<file path="config.mk">
export PLATFORM = asap7
export DESIGN_NAME = interp_ram_reader_flat
export DESIGN_NICKNAME = d
export VERILOG_FILES = /design/src/rtl/interp_ram_reader_pkg.sv /design/src/rtl/interp_ram_reader_if.sv /design/src/rtl/interp_ram_reader_lerp.sv /design/src/rtl/interp_ram_reader.sv /design/src/flat_wrapper.sv
export SDC_FILE = /design/constraint.sdc
export NUM_CORES = 1
export LEC_CHECK = 0
export ABC_AREA = 0
export BUFFER_PORTS_ARGS = -buffer_cell BUFx2_ASAP7_75t_R
export CAP_MARGIN = 40
export CELL_PAD_IN_SITES_DETAIL_PLACEMENT = 2
export CELL_PAD_IN_SITES_GLOBAL_PLACEMENT = 2
export CORE_MARGIN = 3
export CORE_UTILIZATION = 35
export CORNER = WC
export CTS_BUF_LIST = BUFx4_ASAP7_75t_R BUFx8_ASAP7_75t_R
export DETAILED_ROUTE_END_ITERATION = 7
export GPL_ROUTABILITY_DRIVEN = 0
export HOLD_SLACK_MARGIN = 8.0
export PLACE_DENSITY_LB_ADDON = 0.12
export SYNTH_ARGS = -nofsm -noshare
export SYNTH_HDL_FRONTEND = slang
export SYNTH_HIERARCHICAL = 1
export SYNTH_MINIMUM_KEEP_SIZE = 0
export SYNTH_SLANG_ARGS = --single-unit
</file>
<file path="constraint.sdc">
# times in ps, capacitances in fF
create_clock -name rd_clk -period 2570 [get_ports rd_clk]
set_clock_uncertainty 5 [all_clocks]
set_input_delay 257 -clock rd_clk [delete_from_list [all_inputs] [get_ports rd_clk]]
set_output_delay 257 -clock rd_clk [all_outputs]
set_load 2 [all_outputs]
</file>
<file path="src/rtl/interp_ram_reader_pkg.sv">
// interp_pkg: shared widths and FSM states for the interpolating RAM reader
package interp_pkg;
  localparam int ADDR_W = 10;
  localparam int DATA_W = 32;
  localparam int FRAC_W = 8;
  localparam int CNT_W = 16;
  localparam int PHASE_W = ADDR_W + FRAC_W;
  typedef enum logic [2:0] {IDLE, RD_A, RD_B, CALC, OUT, DONE} state_e;
endpackage

</file>
<file path="src/rtl/interp_ram_reader_if.sv">
// interp_ram_reader_if: command, RAM read port and output stream of the reader
interface interp_ram_reader_if
  import interp_pkg::*;
#(
  parameter int ADDR_WIDTH = ADDR_W,
  parameter int DATA_WIDTH = DATA_W,
  parameter int FRAC_WIDTH = FRAC_W,
  parameter int CNT_WIDTH = CNT_W
);
  logic start;
  logic [ADDR_WIDTH+FRAC_WIDTH-1:0] start_phase;
  logic [ADDR_WIDTH+FRAC_WIDTH-1:0] step;
  logic [CNT_WIDTH-1:0] num_out;
  logic [ADDR_WIDTH-1:0] ram_rd_addr;
  logic [DATA_WIDTH-1:0] ram_rd_data;
  logic [DATA_WIDTH-1:0] out_data;
  logic out_valid;
  logic out_ready;
  logic busy;
  logic done;
  modport master (
    input start, start_phase, step, num_out, ram_rd_data, out_ready,
    output ram_rd_addr, out_data, out_valid, busy, done
  );
  modport slave (
    output start, start_phase, step, num_out, ram_rd_data, out_ready,
    input ram_rd_addr, out_data, out_valid, busy, done
  );
endinterface

</file>
<file path="src/rtl/interp_ram_reader_lerp.sv">
// interp_lerp: y = a + floor((b - a) * frac / 2**FRAC_WIDTH), signed samples
module interp_lerp #(
  parameter int DATA_WIDTH = 32,
  parameter int FRAC_WIDTH = 8
) (
  input  logic [DATA_WIDTH-1:0] a,
  input  logic [DATA_WIDTH-1:0] b,
  input  logic [FRAC_WIDTH-1:0] frac,
  output logic [DATA_WIDTH-1:0] y
);
  localparam int PW = DATA_WIDTH + FRAC_WIDTH + 2;
  logic signed [DATA_WIDTH:0] w_diff;
  logic signed [PW-1:0] w_prod;
  assign w_diff = $signed({b[DATA_WIDTH-1], b}) - $signed({a[DATA_WIDTH-1], a});
  assign w_prod = PW'(w_diff) * PW'($signed({1'b0, frac}));
  // result lies between a and b, so truncation cannot overflow
  assign y = a + DATA_WIDTH'(w_prod >>> FRAC_WIDTH);
endmodule

</file>
<file path="src/rtl/interp_ram_reader.sv">
// interp_ram_reader: walks a phase accumulator over the sample RAM, streams lerped samples
module interp_ram_reader
  import interp_pkg::*;
#(
  parameter int ADDR_WIDTH = ADDR_W,
  parameter int DATA_WIDTH = DATA_W,
  parameter int FRAC_WIDTH = FRAC_W,
  parameter int CNT_WIDTH = CNT_W
) (
  input logic rd_clk,
  input logic rd_rst,
  interp_ram_reader_if.master bus
);
  localparam int PW = ADDR_WIDTH + FRAC_WIDTH;
  state_e r_state;
  logic [PW-1:0] r_phase;
  logic [PW-1:0] r_step;
  logic [CNT_WIDTH-1:0] r_cnt;
  logic [DATA_WIDTH-1:0] r_a;
  logic [DATA_WIDTH-1:0] r_out_data;
  logic [DATA_WIDTH-1:0] w_y;
  logic [ADDR_WIDTH-1:0] w_idx;
  logic w_fire;
  assign w_idx = r_phase[PW-1:FRAC_WIDTH];
  assign w_fire = (r_state == OUT) && bus.out_ready;
  // the neighbour read wraps so the last entry pairs with entry 0
  assign bus.ram_rd_addr = (r_state == RD_B) ? w_idx + ADDR_WIDTH'(1) : w_idx;
  assign bus.out_data = r_out_data;
  assign bus.out_valid = r_state == OUT;
  assign bus.busy = r_state != IDLE;
  assign bus.done = r_state == DONE;
  interp_lerp #(
    .DATA_WIDTH(DATA_WIDTH),
    .FRAC_WIDTH(FRAC_WIDTH)
  ) u_lerp (
    .a(r_a),
    .b(bus.ram_rd_data),
    .frac(r_phase[FRAC_WIDTH-1:0]),
    .y(w_y)
  );
  always_ff @(posedge rd_clk) begin
    if (rd_rst) begin
      r_state <= IDLE;
      r_phase <= '0;
      r_step <= '0;
      r_cnt <= '0;
      r_a <= '0;
      r_out_data <= '0;
    end else begin
      case (r_state)
        IDLE: if (bus.start) begin
          r_phase <= bus.start_phase;
          r_step <= bus.step;
          r_cnt <= bus.num_out;
          r_state <= (bus.num_out == '0) ? DONE : RD_A;
        end
        RD_A: r_state <= RD_B;
        RD_B: begin
          r_a <= bus.ram_rd_data;
          r_state <= CALC;
        end
        CALC: begin
          r_out_data <= w_y;
          r_state <= OUT;
        end
        OUT: if (w_fire) begin
          r_phase <= r_phase + r_step;
          r_cnt <= r_cnt - CNT_WIDTH'(1);
          r_state <= (r_cnt == CNT_WIDTH'(1)) ? DONE : RD_A;
        end
        default: r_state <= IDLE;
      endcase
    end
  end
endmodule

</file>
<file path="src/flat_wrapper.sv">
// flat-port wrapper written by rule: the top's interface ports become plain ports
module interp_ram_reader_flat import interp_pkg::*;
#(
  parameter int ADDR_WIDTH = ADDR_W,
  parameter int DATA_WIDTH = DATA_W,
  parameter int FRAC_WIDTH = FRAC_W,
  parameter int CNT_WIDTH = CNT_W
)
  (rd_clk, rd_rst, bus_start, bus_start_phase, bus_step, bus_num_out, bus_ram_rd_data, bus_out_ready, bus_ram_rd_addr, bus_out_data, bus_out_valid, bus_busy, bus_done);
  interp_ram_reader_if #(.ADDR_WIDTH(ADDR_WIDTH), .DATA_WIDTH(DATA_WIDTH), .FRAC_WIDTH(FRAC_WIDTH), .CNT_WIDTH(CNT_WIDTH)) bus_i ();
  input logic rd_clk;
  input logic rd_rst;
  input wire logic [$bits(bus_i.start)-1:0] bus_start;
  input wire logic [$bits(bus_i.start_phase)-1:0] bus_start_phase;
  input wire logic [$bits(bus_i.step)-1:0] bus_step;
  input wire logic [$bits(bus_i.num_out)-1:0] bus_num_out;
  input wire logic [$bits(bus_i.ram_rd_data)-1:0] bus_ram_rd_data;
  input wire logic [$bits(bus_i.out_ready)-1:0] bus_out_ready;
  output wire logic [$bits(bus_i.ram_rd_addr)-1:0] bus_ram_rd_addr;
  output wire logic [$bits(bus_i.out_data)-1:0] bus_out_data;
  output wire logic [$bits(bus_i.out_valid)-1:0] bus_out_valid;
  output wire logic [$bits(bus_i.busy)-1:0] bus_busy;
  output wire logic [$bits(bus_i.done)-1:0] bus_done;
  assign bus_i.start = bus_start;
  assign bus_i.start_phase = bus_start_phase;
  assign bus_i.step = bus_step;
  assign bus_i.num_out = bus_num_out;
  assign bus_i.ram_rd_data = bus_ram_rd_data;
  assign bus_i.out_ready = bus_out_ready;
  assign bus_ram_rd_addr = bus_i.ram_rd_addr;
  assign bus_out_data = bus_i.out_data;
  assign bus_out_valid = bus_i.out_valid;
  assign bus_busy = bus_i.busy;
  assign bus_done = bus_i.done;
  interp_ram_reader #(.ADDR_WIDTH(ADDR_WIDTH), .DATA_WIDTH(DATA_WIDTH), .FRAC_WIDTH(FRAC_WIDTH), .CNT_WIDTH(CNT_WIDTH)) u_core (.rd_clk(rd_clk), .rd_rst(rd_rst), .bus(bus_i));
endmodule
</file>
# After elaboration in Yosys (flattened, before gate mapping)
# Cells that the tools add are included.
word_totals:
  elab_cells: 40
  regBits: 119
  latchBits: 0
  out_inout_bits: 45
  romBits: 0
  input_bits: 88
  memories: 0
  mem_bits_rw: 0
op_classes:
  bitwise_logic: 0
  n_reduce_logical: 8
  shift: 0
  eq_ne: 8
  div_mod_pow: 0
  magnitude_cmp: 0
  n_mul: 1
  addsub: 5
  mux: 12
op_table:
  columns: ["operator", "n"]
  rows:
  - ["$mul 33x9->40", 1]
  - ["$mux 18", 2]
  - ["$pmux 18 s2", 1]
  - ["$sub 32x32->33", 1]
  - ["$add 32x32->32", 1]
  - ["$mux 16", 2]
  - ["$pmux 16 s2", 1]
  - ["$add 18x18->18", 1]
  - ["$eq 16x1->1 const B", 1]
  - ["$logic_not 16->1", 1]
  - ["$sub 16x1->16 const B", 1]
  - ["$pmux 3 s5", 1]
  - ["$mux 3", 4]
  - ["$add 10x1->10 const B", 1]
  - ["$mux 10", 1]
  - ["$eq 3x2->1 const B", 2]
  - ["$eq 3x3->1 const B", 2]
  - ["$reduce_and 2->1", 2]
  - ["$eq 3x1->1 const B", 1]
  - ["$logic_not 3->1", 1]
  - ["$reduce_and 3->1", 1]
  - ["$reduce_bool 3->1", 1]
  - ["$ne 2x1->1 const B", 1]
  - ["$ne 2x2->1 const B", 1]
  - ["2 further kinds", 2]

# Logic depth before layout (Yosys ltp)
# Gate-level depths: netlist of run 1.
logic_depth:
  word_depth: 4
  depth_mapped: 49
  depth_no_buf: 48

# Hierarchy
# The synthesis of run 1 kept the hierarchy.
by_module_without_submodules:
  columns: ["module", "area_per_inst_um2", "n_inst", "seq_area_each_um2", "cells_per_inst"]
  rows:
  - ["interp_lerp", 198.405, 1, 0.000, 1836]
  - ["interp_ram_reader", 104.422, 1, 34.700, 870]

# Least setup slack after synthesis of run 1
# No wires, ideal clock.
synth_path:
  path_type: "input-to-reg"
  start: "input port bus_ram_rd_data[1]"
  end: "register u_core.r_out_data[31], in the netlist u_core/bus.out_data[31]"
  n_path_buf: 2
  stages: 48
  required_ps: 2556.5
  t_arrival_ps: 2388.4
  slack_ps: 168.1
  setup_ps: 8.5
  path_cell_list: "INVx2 -> OA211x2 -> AO211x2 -> OAI21x1 -> AO21x1 -> AO21x1 -> AO221x1 -> AND4x1 -> OAI21x1 -> AO221x1 -> AO31x2 -> OA21x2 -> OA211x2 -> AO221x1 -> MAJx2 -> MAJx2 -> OA21x2 -> MAJx2 -> [12 not listed] -> NAND2x1 -> OAI21x1 -> INVx1 -> MAJx2 -> MAJx2 -> MAJx2 -> MAJx2 -> INVx1 -> AOI21x1 -> XNOR2x2 -> XNOR2x2 -> OA211x2 -> AO21x1 -> AOI221x1 -> NOR2x1 -> OR4x1 -> OA211x2 -> BUFx2"
synth_via:
  elab_chain_cells: 3
synth_lines:
  columns: ["item", "line", "text"]
  rows:
  - ["from (decl)", "flat_wrapper.sv:17", "input wire logic [$bits(bus_i.ram_rd_data)-1:0] bus_ram_rd_data;"]
  - ["$sub 32x32->33", "interp_ram_reader_lerp.sv:14", "assign w_diff = $signed({b[DATA_WIDTH-1], b}) - $signed({a[DATA_WIDTH-1], a});"]
  - ["$mul 33x9->40", "interp_ram_reader_lerp.sv:15", "assign w_prod = PW'(w_diff) * PW'($signed({1'b0, frac}));"]
  - ["$add 32x32->32", "interp_ram_reader_lerp.sv:17", "assign y = a + DATA_WIDTH'(w_prod >>> FRAC_WIDTH);"]
  - ["via u_core.w_y[31]", "interp_ram_reader.sv:21", "logic [DATA_WIDTH-1:0] w_y;"]
  - ["to (signal assigned)", "interp_ram_reader.sv:63", "r_out_data <= w_y;"]
  - ["to (decl)", "interp_ram_reader.sv:20", "logic [DATA_WIDTH-1:0] r_out_data;"]
# The timed path passes the listed nets, and every way through them passes these cells.
# A chain may end at the register's enable or synchronous reset.

# Final worst setup path of run 1
layout_path:
  start: "input port bus_ram_rd_data[2]"
  end: "register u_core.r_out_data[31], in the netlist u_core/bus.out_data[31]"
# The elaborated chain is that of the path after synthesis.

==> results of run 1 <==
-- state kept, by name, summed over array words and instances (netlist names) --
name                 cells
u_core/r_step           18
u_core/r_cnt            16
u_core/r_phase          18
u_core/bus.out_data     32
u_core/r_state           3
u_core/r_a              32
-- per-stage QoR --
| step | worst slack (ps) | power, uW | hold slack, ps |
|---|---|---|---|
| 5_1_grt | 110 | 673 | 103 |
| 4_1_cts | 168 | 644 | 97.3 |
| 2_1_floorplan | 168 | 533 | 86.2 |
| 6_report | 180 | 640 | 97.5 |
| 3_5_place_dp | 66.1 | 601 | 97.0 |
| 3_3_place_gp | 98.8 | 595 | 91.4 |
-- report_power, final --
part / total (uW) / switching, uW / leakage [uW] / internal [uW]
registers: 55.7 / 5.27 / 0.318 / 50.1
clock network: 42.3 / 20.7 / 0.0813 / 21.6
logic: 542 / 291 / 3.36 / 248
total: 640 / 317 / 3.75 / 319
-- tightest hold or removal path, stage by stage (launching register included) --
cell and delay [ps]:
DFFHQNx1 80, OA22x2 32, NOR2x1 11
-- area by class of cell --
type	count	area, um^2
multi-input combinational	1919	233
clock buffer	19	3.32
inverter	466	20.6
fill	5313	544
sequential	119	34.7
timing repair buffer	157	11.8
tap	271	7.90
clock inverter	13	1.57
-- cells in the mapped netlist, types with 83 or more instances --
cell type | count | area share, %
AND2x2 | 233 | 6.7
AND3x1 | 87 | 2.5
AO21x1 | 102 | 2.9
BUFx2 | 196 | 4.7
DFFHQNx1 | 119 | 11
FAx1 | 191 | 13
INVx1 | 464 | 6.7
MAJx2 | 83 | 3.6
NAND2x1 | 300 | 8.7
OA211x2 | 125 | 4.8
OR2x2 | 85 | 2.5
XNOR2x2 | 168 | 8.9
XOR2x2 | 84 | 4.4
-- metal layers --
| metal | share of wire, % | vias to the layer above | track usage (%) |
|---|---|---|---|
| M7 | 0 | - | 0 |
| M6 | 0 | 0 | 0 |
| M5 | 2.7 | 0 | 1.74 |
| M4 | 4.1 | 132 | 1.11 |
| M3 | 50 | 708 | 16.8 |
| M2 | 43 | 13100 | 19.1 |
| M1 | - | 8172 | - |
-- worst min path at each step --
| stage | startpoint | endpoint | depth (start not counted) |
|---|---|---|---|
| after detailed placement | u_core/r_cnt[12]$_SDFFE_PP0P_ | u_core/r_cnt[12]$_SDFFE_PP0P_ | 2 |
| after CTS | u_core/r_cnt[15]$_SDFFE_PP0P_ | u_core/r_cnt[15]$_SDFFE_PP0P_ | 2 |
| after global routing | u_core/r_cnt[1]$_SDFFE_PP0P_ | u_core/r_cnt[1]$_SDFFE_PP0P_ | 1 |
| final | u_core/r_cnt[15]$_SDFFE_PP0P_ | u_core/r_cnt[15]$_SDFFE_PP0P_ | 2 |
| after floorplan | u_core/r_phase[1]$_SDFFE_PP0P_ | u_core/r_phase[1]$_SDFFE_PP0P_ | 1 |
| after global placement | u_core/r_cnt[15]$_SDFFE_PP0P_ | u_core/r_cnt[15]$_SDFFE_PP0P_ | 2 |
-- logic make-up after synthesis --
kind of cell	after synthesis
compound gates	495
flops	119
buf+inv	668
fa+ha+maj	274
simple gates	885
xor+xnor	265
==> results.md, run 1 <==
* Final worst path period need at 2390 ps
* Worst r2r src: u_core/r_a[2]$_SDFFE_PP0P_
* Most frequent cells in the layout: INVx1, NAND2x1, AND2x2, FAx1, XNOR2x2
* Arrival time at the worst endpoint at 2467 ps
* Final cell count without fillers at 2964
* Post-CTS Resized at 0
* Power Dens Cells at 2050 nW/um^2
* Width of the die at 35.4 um
* Simple-gate share of the synthesized area at 26.4%
* Capturing point of the worst reg2reg path: u_core/bus.out_data[31]$_SDFFE_PP0P_
* Adder-cell share of the synthesized area at 16.5%
* Starting DRT DRC Count at 491
* Vias in the first global route at 21.7k
* Row count at 108
* Unrepaired setup endpoints after global routing: no
* Mapped cell area at 303 um^2
* Ant. Diodes at 0
* Crit. End Element: register
* Critical Path Source: bus_ram_rd_data[2]
* Residual DRC count at 0
* Max Cap Viol at 0
* Final nets at 2959
* M3 wire len at 4240 um
* Final Util at 36.5%
* Reg-to-reg slack, setup at 248 ps
* Final Hold Violating Endpoints at 0
* Syn Nets at 2985
* Drt wl/cell at 2.88 um
* Ys Warns at 34
* Largest family of logic cells by synthesized area: simple AND/OR/NAND/NOR gates
* Port bufs at 132
* Cells on worst reg2reg path at 47
* Detailed placement HPWL at 6980 um
* Tcrit/Tclk final at 93.0%
* DR pass1 iterations at 4
* Critical path launch point type: input pin
* CTS Buf Count at 17
* Die Ht at 35.4 um
* Asr flop ratio synth at 0%
* Layout area overhead at 3.22%
* CTS tree: done
* Largest net degree at the start of global routing at 66
* XOR/XNOR share of the synthesized area at 14.1%
* Io pins at 133
* M4 Wirelength at 349 um
* CTS max path bufs at 2
* Synth Instances at 2706
* Maximum clock frequency at 0.418 GHz
* End point of the critical path: u_core/bus.out_data[31]$_SDFFE_PP0P_
* Worst path bufs/invs at 7
* M2 WL at 3710 um
* Initial Util at 35.4%
* WS Path Type: input pin to register
* Final wirelength at 8520 um
* Slew @ Worst Pin at 262 ps
* Stages on worst setup path at 48
* Compound-gate portion of the synthesized area at 19.9%
* Clk pin slew, worst setup/hold paths at 23 ps
* Fin. max-slew vios at 0
* CORE AREA at 857 um^2
* Crit-path most repeated cell: MAJx2
* Total GRT Usage at 8.06%
* Crit path max fanout at 9
* Overflow after GRT at 0
* CP peak stage delay at 150 ps
* Post-CTS Setup Inserts at 0
* Insertion delay to the later sink of the worst-skew pair at 97 ps
* Final Cell Area at 313 um^2
* Crit path required time at 2647 ps
* Share of cells above drive strength 1 at 40.8%
* Seq/Total Area, Yosys at 11.5%
* Leak pwr at 3.75 uW
* Commonest non-fill, non-tap cell in the layout: INVx1
* Post-route ant nets at 0
* Critical path's top delay family: compound AO/OA/AOI/OAI gates
* Post-DP Area at 307 um^2
* Hold crit path type: register to register
* Distinct cells, synth at 48
* Htree depth at 4
* Die area at 1250 um^2
* VDD IR-drop max at 0.524 mV
* Global-route wire length before repair at 12800 um
* Post-Route Setup TNS at 0 ps
* Ys flop type: DFFHQNx1
* CTS Hold Bufs at 0
* CTS Sinks at 119
* Final setup fails at 0
* Syn avg cell area at 0.112 um^2
* Status: completed
* Vias per inst at 7.45
* Crit-path slowest cell: FAx1
* Max-slew headroom at 18.0%
* Register bit total from synthesis at 119
* # placed instances at 2931
* Vias at 22.1k
* Clock root buffer: BUFx8
Power figures use the tool's default switching activity.
==> run 2: changes to the inputs <==
--- a/config.mk
+++ b/config.mk
@@ -20,6 +20,4 @@
 export PLACE_DENSITY_LB_ADDON = 0.12
 export SYNTH_ARGS = -nofsm -noshare
 export SYNTH_HDL_FRONTEND = slang
-export SYNTH_HIERARCHICAL = 1
-export SYNTH_MINIMUM_KEEP_SIZE = 0
 export SYNTH_SLANG_ARGS = --single-unit
==> results.md, run 2 <==
* Max-slew headroom at 17.5% (-0.54 points)
* Final worst path period need at 2413 ps (+22.8 ps)
* Slew @ Worst Pin at 264 ps (+1.72 ps)
* VDD IR-drop max at 0.520 mV (-0.78%)
* Total GRT Usage at 7.50% (-0.56 points)
* Register bit total from synthesis at 119 (unchanged)
* Fin worst setup slack at 157 ps (-22.8 ps)
* Asr flop ratio synth at 0% (unchanged)
* Pre-CTS setup slack at 43.0 ps (-23.1 ps)
* Storage cell area at 34.8 um^2 (+0.34%)
* Layout area overhead at 3.91%
* Largest area contributor in the netlist: FAx1
* Crit path required time at 2662 ps (+15 ps)
* Top routing layer in use: M5
* Most frequent cells in the layout: INVx1, FAx1, NOR2x1, OR2x2, XNOR2x2
* Final Hold Violating Endpoints at 0 (unchanged)
* Fin. max-slew vios at 0 (unchanged)
* CTS Hold Bufs at 0 (unchanged)
* Post-CTS Resized at 0 (unchanged)
* Reg-to-reg slack, setup at 220 ps (-27 ps)
* WS Path Type: input pin to register
* Cell with the most instances after synthesis: INVx1
* Synth area leaders: FAx1, DFFHQNx1, XNOR2x2
* Io pins at 133 (unchanged)
* Leak pwr at 3.42 uW (-8.9%)
* Largest net degree at the start of global routing at 55 (-17%)
* Row count at 103 (-4.6%)
* CORE AREA at 784 um^2 (-8.5%)
* Arrival time at the worst endpoint at 2505 ps (+38 ps)
* Crit-path slowest cell: FAx1
* Filler cells at 4871 (-8.3%)
* Hold Startpoint: u_core.bus.out_data[21]$_SDFFE_PP0P_
* Vias at 19.7k (-11%)
* Maximum clock frequency at 0.414 GHz (-0.95%)
* Power Dens Cells at 1830 nW/um^2 (-11%)
* Worst r2r src: u_core.r_a[0]$_SDFFE_PP0P_
* Clock root buffer: BUFx8
* Worst path bufs/invs at 6 (-1)
* Final setup fails at 0 (unchanged)
* Final cell count without fillers at 2689 (-9.3%)
* Drt wl/cell at 2.73 um (-5.0%)
* CTS max path bufs at 2 (unchanged)
* Commonest non-fill, non-tap cell in the layout: INVx1
* Overflow after GRT at 0 (unchanged)
* Htree depth at 4 (unchanged)
* Area share of the largest cell type after synthesis at 14.1% (+1.2 points)
* Ant. Diodes at 0 (unchanged)
* Final nets at 2699 (-8.8%)
* Crit. End Element: register
* Capturing point of the worst reg2reg path: u_core.bus.out_data[31]$_SDFFE_PP0P_
* M2 WL at 3140 um (-15%)
* Cells on worst reg2reg path at 42 (-11%)
* Share of cells above drive strength 1 at 41.4% (+0.61 points)
* CTS Buf Count at 17 (unchanged)
* Stages on worst setup path at 43 (-10%)
* Ys flop type: DFFHQNx1
* Vias per inst at 7.32 (-1.7%)
* Hold crit path type: register to register
* Insertion delay to the later sink of the worst-skew pair at 109 ps (+12 ps)
* Multi-input logic area at 212 um^2 (-8.9%)
* Post-Route Setup TNS at 0 ps (unchanged)
* Syn avg cell area at 0.114 um^2 (+2.0%)
* Detailed placement HPWL at 5880 um (-16%)
* Seq/Total Area, Yosys at 12.4% (+0.97 points)
* Crit path max fanout at 11 (+2)
* # placed instances at 2657 (-9.3%)
* CP peak stage delay at 152 ps (about the same)
* Max Cap Viol at 0 (unchanged)
* Port bufs at 132 (unchanged)
* Distinct cells, synth at 42 (-13%)
* Post-route ant nets at 0 (unchanged)
* Hold Path Depth at 2 (unchanged)
* Syn Nets at 2727 (-8.6%)
* Tcrit/Tclk final at 93.9% (+0.89 points)
* Mapped cell area at 279 um^2 (-7.8%)
* Crit-path most repeated cell: MAJx2
* Starting DRT DRC Count at 375 (-24%)
* Worst hold path endpoint: u_core.bus.out_data[21]$_SDFFE_PP0P_
* Width of the die at 34.2 um (-3.3%)
* Vias in the first global route at 19.8k (-8.8%)
* Synth Instances at 2446 (-9.6%)
* M4 Wirelength at 310 um (-11%)
* Final wirelength at 7350 um (-14%)
* Synth cell count leaders: INVx1, BUFx2, FAx1
* Unrepaired setup endpoints after global routing: no
* Final Util at 37.0% (+0.53 points)
* Critical path's top delay family: adder cells
* Die Ht at 34.2 um (-3.3%)
* M3 wire len at 3670 um (-13%)
* Ys Warns at 1 (-97%)
* Die area at 1170 um^2 (-6.5%)
* Clk pin slew, worst setup/hold paths at 26 ps (+3 ps)
* CTS tree: done
* DR pass1 iterations at 4 (unchanged)
* Post-CTS Setup Inserts at 0 (unchanged)
* Critical path launch point type: input pin
* Global-route wire length before repair at 11200 um (-12%)
* CTS Sinks at 119 (unchanged)
* Initial Util at 35.6% (+0.27 points)
* Status: completed
* Residual DRC count at 0 (unchanged)
==> run 2: cell types whose count changed after synthesis, moves of 41 or more <==
cell,previous run,this run
AND2x2,233,83
AND3x1,87,46
INVx1,464,404
NAND2x1,300,138
NOR2x1,58,180
OR2x2,85,173
==> run 2: metal layers <==
metal	up-vias	global-route usage [%]
M7	-	0
M6	0	0
M5	0	1.82
M4	127	1.59
M3	536	15.6
M2	11700	17.2
M1	7314	-
==> run 2: metrics by stage <==
step | instance area (um^2) | hold WS (ps) | power [uW]
after floorplan | 279 | 89.9 | 442
after global placement | 283 | 93.5 | 485
after detailed placement | 283 | 93.1 | 488
after CTS | 290 | 94.0 | 536
after global routing | 290 | 97.4 | 558
final | 290 | 92.7 | 531
==> run 2: cell type report <==
cell class | instances | area share (%)
Sequential cell | 119 | 12.0
Multi-Input combinational cell | 1719 | 73.0
Clock buffer | 17 | 1.03
Timing Repair Buffer | 157 | 3.96
Clock inverter | 15 | 1.30
Inverter | 404 | 6.10
Tap cell | 258 | 2.59
==> run 2: how the worst max path moves through the flow <==
| stage | start | endpoint | slack, ps |
|---|---|---|---|
| after floorplan | bus_ram_rd_data[2] | u_core.bus.out_data[31]$_SDFFE_PP0P_ | 261 |
| after global placement | bus_ram_rd_data[2] | u_core.bus.out_data[31]$_SDFFE_PP0P_ | 61 |
| after detailed placement | bus_ram_rd_data[2] | u_core.bus.out_data[31]$_SDFFE_PP0P_ | 43 |
| after CTS | bus_ram_rd_data[2] | u_core.bus.out_data[31]$_SDFFE_PP0P_ | 153 |
| after global routing | bus_ram_rd_data[2] | u_core.bus.out_data[31]$_SDFFE_PP0P_ | 73 |
| final | bus_ram_rd_data[2] | u_core.bus.out_data[31]$_SDFFE_PP0P_ | 157 |
==> run 2: worst min-delay path, delay by kind of cell, from the launching register on <==
| family | cells | cell delay (ps) |
|---|---|---|
| DFF | 1 | 77 |
| AOI/OAI and AO/OA | 2 | 42 |
==> run 2: kinds of logic after synthesis <==
| logic type | after synthesis | share of synthesized area [%] |
|---|---|---|
| AOI/OAI and AO/OA | 406 | 17.5 |
| xor gates and xnor gates | 261 | 15.0 |
| adders and majority gates | 304 | 19.3 |
| buffers and inverters | 608 | 11.7 |
| DFF | 119 | 12.4 |
| and+or+nand+nor | 748 | 24.1 |
==> run 2: power by group <==
part           switching [uW]  total (uW)  leakage (uW)  internal (uW)
Combinational             218         424          3.01            202
Sequential               9.39        60.0         0.323           50.3
Clock                    25.5        46.8        0.0882           21.2
==> run 3: changes to the inputs <==
==> constraint.sdc (replaced) <==
# times in ps, capacitances in fF
create_clock -name rd_clk -period 2100 [get_ports rd_clk]
set_clock_uncertainty 5 [all_clocks]
set_input_delay 210 -clock rd_clk [delete_from_list [all_inputs] [get_ports rd_clk]]
set_output_delay 210 -clock rd_clk [all_outputs]
set_load 2 [all_outputs]
==> results.md, run 3 (same netlist as run 2, synthesis figures left out) <==
* Status: finished, violations left
* Failing checks: negative setup slack
* Capturing point of the worst reg2reg path: u_core.bus.out_data[31]$_SDFFE_PP0P_
* Maximum clock frequency at 0.470 GHz
* Unrepaired setup endpoints after global routing: yes
* CTS Sinks at 119 (unchanged)
* Final nets at 2936 (+8.8%)
* Detailed placement HPWL at 6170 um (+4.9%)
* Pre-CTS setup slack at -198 ps (-241 ps)
* Total GRT Usage at 7.77% (+0.27 points)
* Width of the die at 34.2 um (unchanged)
* M4 usage at 1.43% (-0.17 points)
* Storage cell area at 34.8 um^2 (unchanged)
* CTS Buf Count at 17 (unchanged)
* Starting DRT DRC Count at 394 (+5.1%)
* Worst r2r src: u_core.r_a[2]$_SDFFE_PP0P_
* Multi-input logic area at 212 um^2 (about the same)
* Crit. End Element: register
* Crit-path slowest cell: FAx1
* Arrival time at the worst endpoint at 2217 ps (-288 ps)
* Final setup fails at 3 (+3)
* Max-slew headroom at 16.9% (-0.59 points)
* Vias per inst at 7.01 (-4.3%)
* CTS Hold Bufs at 0 (unchanged)
* Ant. Diodes at 0 (unchanged)
* Htree depth at 4 (unchanged)
* CP peak stage delay at 83 ps (-68 ps)
* Filler cells at 5054 (+3.8%)
* Hold Path Depth at 2 (unchanged)
* Leak pwr at 3.74 uW (+9.3%)
* M3 wire len at 3900 um (+6.4%)
* Busiest grt layer: M2
* Global Route M3 Usage at 16.7% (+1.1 points)
* WS Path Type: input pin to register
* Global-route wire length before repair at 11700 um (+4.4%)
* Commonest non-fill, non-tap cell in the layout: INVx1
* Vias at 20.5k (+4.2%)
* Share of cells above drive strength 1 at 46.8% (+5.4 points)
* Row count at 103 (unchanged)
* Tcrit/Tclk final at 101%
* Residual DRC count at 0 (unchanged)
* Worst hold path endpoint: u_core.bus.out_data[21]$_SDFFE_PP0P_
* Final worst path period need at 2127 ps
* Crit-path most repeated cell: MAJx2
* Final wirelength at 7570 um (+3.1%)
* Power Dens Cells at 2340 nW/um^2 (+28%)
* Post-route ant nets at 0 (unchanged)
* CORE AREA at 784 um^2 (unchanged)
* Initial Util at 35.6% (unchanged)
* Max Cap Viol at 0 (unchanged)
* M2 WL at 3170 um (+0.99%)
* Overflow after GRT at 0 (unchanged)
* Slew @ Worst Pin at 266 ps (+1.90 ps)
* Crit path max fanout at 4 (-7)
* Insertion delay to the later sink of the worst-skew pair at 103 ps (-7 ps)
* Cells on worst reg2reg path at 44 (+4.8%)
* Hold crit path type: register to register
* Critical path launch point type: input pin
* Port bufs at 132 (unchanged)
* Largest net degree at the start of global routing at 55 (unchanged)
* Clk pin slew, worst setup/hold paths at 29 ps (+3 ps)
* Die Ht at 34.2 um (unchanged)
* Hold Startpoint: u_core.bus.out_data[21]$_SDFFE_PP0P_
* Fin. max-slew vios at 0 (unchanged)
* Layout area overhead at 10.3%
* Crit path required time at 2190 ps (-472 ps)
* M4 Wirelength at 303 um (-2.3%)
* Drt wl/cell at 2.59 um (-5.3%)
* Final Hold Violating Endpoints at 0 (unchanged)
* CTS max path bufs at 2 (unchanged)
* Most frequent cells in the layout: INVx1, BUFx2, FAx1, NOR2x1, OR2x2
* CTS tree: done
* DR pass1 iterations at 4 (unchanged)
* Io pins at 133 (unchanged)
* Die area at 1170 um^2 (unchanged)
* VDD IR-drop max at 0.758 mV (+46%)
* Post-Route Setup TNS at -41.9 ps (-41.9 ps)
* M2 GRT Util at 17.5% (+0.35 points)
* Reg-to-reg slack, setup at -7 ps (-228 ps)
* Clock root buffer: BUFx8
* Fin worst setup slack at -27.1 ps (-184 ps)
* Vias in the first global route at 21.1k (+6.7%)
run 3: changes by cell type in the layout (fill, tap and decap cells not counted), sizes merged:
cell and change:
BUF +237, CKINVDC -4, INV +4
run 3: critical path, delay by kind of cell:
kind / cells / cell delay (ps)
adders and majority gates: 13 / 671
and+or+nand+nor: 7 / 258
xor gates and xnor gates: 4 / 205
buffers and inverters: 8 / 256
AOI/OAI and AO/OA: 13 / 609
run 3: timing repair:
action,4_1_cts,5_1_grt
gates resized for setup,22,7
endpoints found under the setup margin,6,6
pin swaps,37,15
setup buffers,13,5
run 3: cell type report:
cell class              count  share of cell area (%)
clock inverters            15                   0.928
flip-flops and latches    119                    11.3
repair buffers            394                    9.76
inverters                 404                    5.77
well taps                 258                    2.44
multi-input cells        1719                    68.8
clock buffers              17                   0.966
run 3: metal layers:
layer  vias up  share of wire [%]
M1        7788                  -
M2       12000                 42
M3         552                 52
M4         126                4.0
M5           0                2.5
M6           0                  0
M7           -                  0
run 3: worst max-delay path by stage:
stage | depth (start not counted) | start | to
6_report | 45 | bus_ram_rd_data[3] | u_core.bus.out_data[31]$_SDFFE_PP0P_
3_5_place_dp | 43 | bus_ram_rd_data[1] | u_core.bus.out_data[31]$_SDFFE_PP0P_
5_1_grt | 44 | bus_ram_rd_data[1] | u_core.bus.out_data[31]$_SDFFE_PP0P_
2_1_floorplan | 41 | bus_ram_rd_data[9] | u_core.bus.out_data[31]$_SDFFE_PP0P_
3_3_place_gp | 43 | bus_ram_rd_data[1] | u_core.bus.out_data[31]$_SDFFE_PP0P_
4_1_cts | 44 | bus_ram_rd_data[1] | u_core.bus.out_data[31]$_SDFFE_PP0P_
run 3: through the flow:
step / cell area (um^2) / util (%) / std cells / power (uW) / hold slack [ps]
after global routing: 308 / 39.3 / 2926 / 756 / 100
after global placement: 300 / 38.3 / 2877 / 655 / 93.4
after floorplan: 280 / - / 2446 / 540 / 89.9
final: 308 / 39.3 / 2926 / 720 / 94.0
after detailed placement: 300 / 38.3 / 2877 / 662 / 93.3
after CTS: 308 / 39.2 / 2922 / 726 / 94.7
run 3: power breakdown:
group          internal (uW)  switching [uW]
registers               61.6            9.62
logic                    303             287
clock network           25.5            29.6
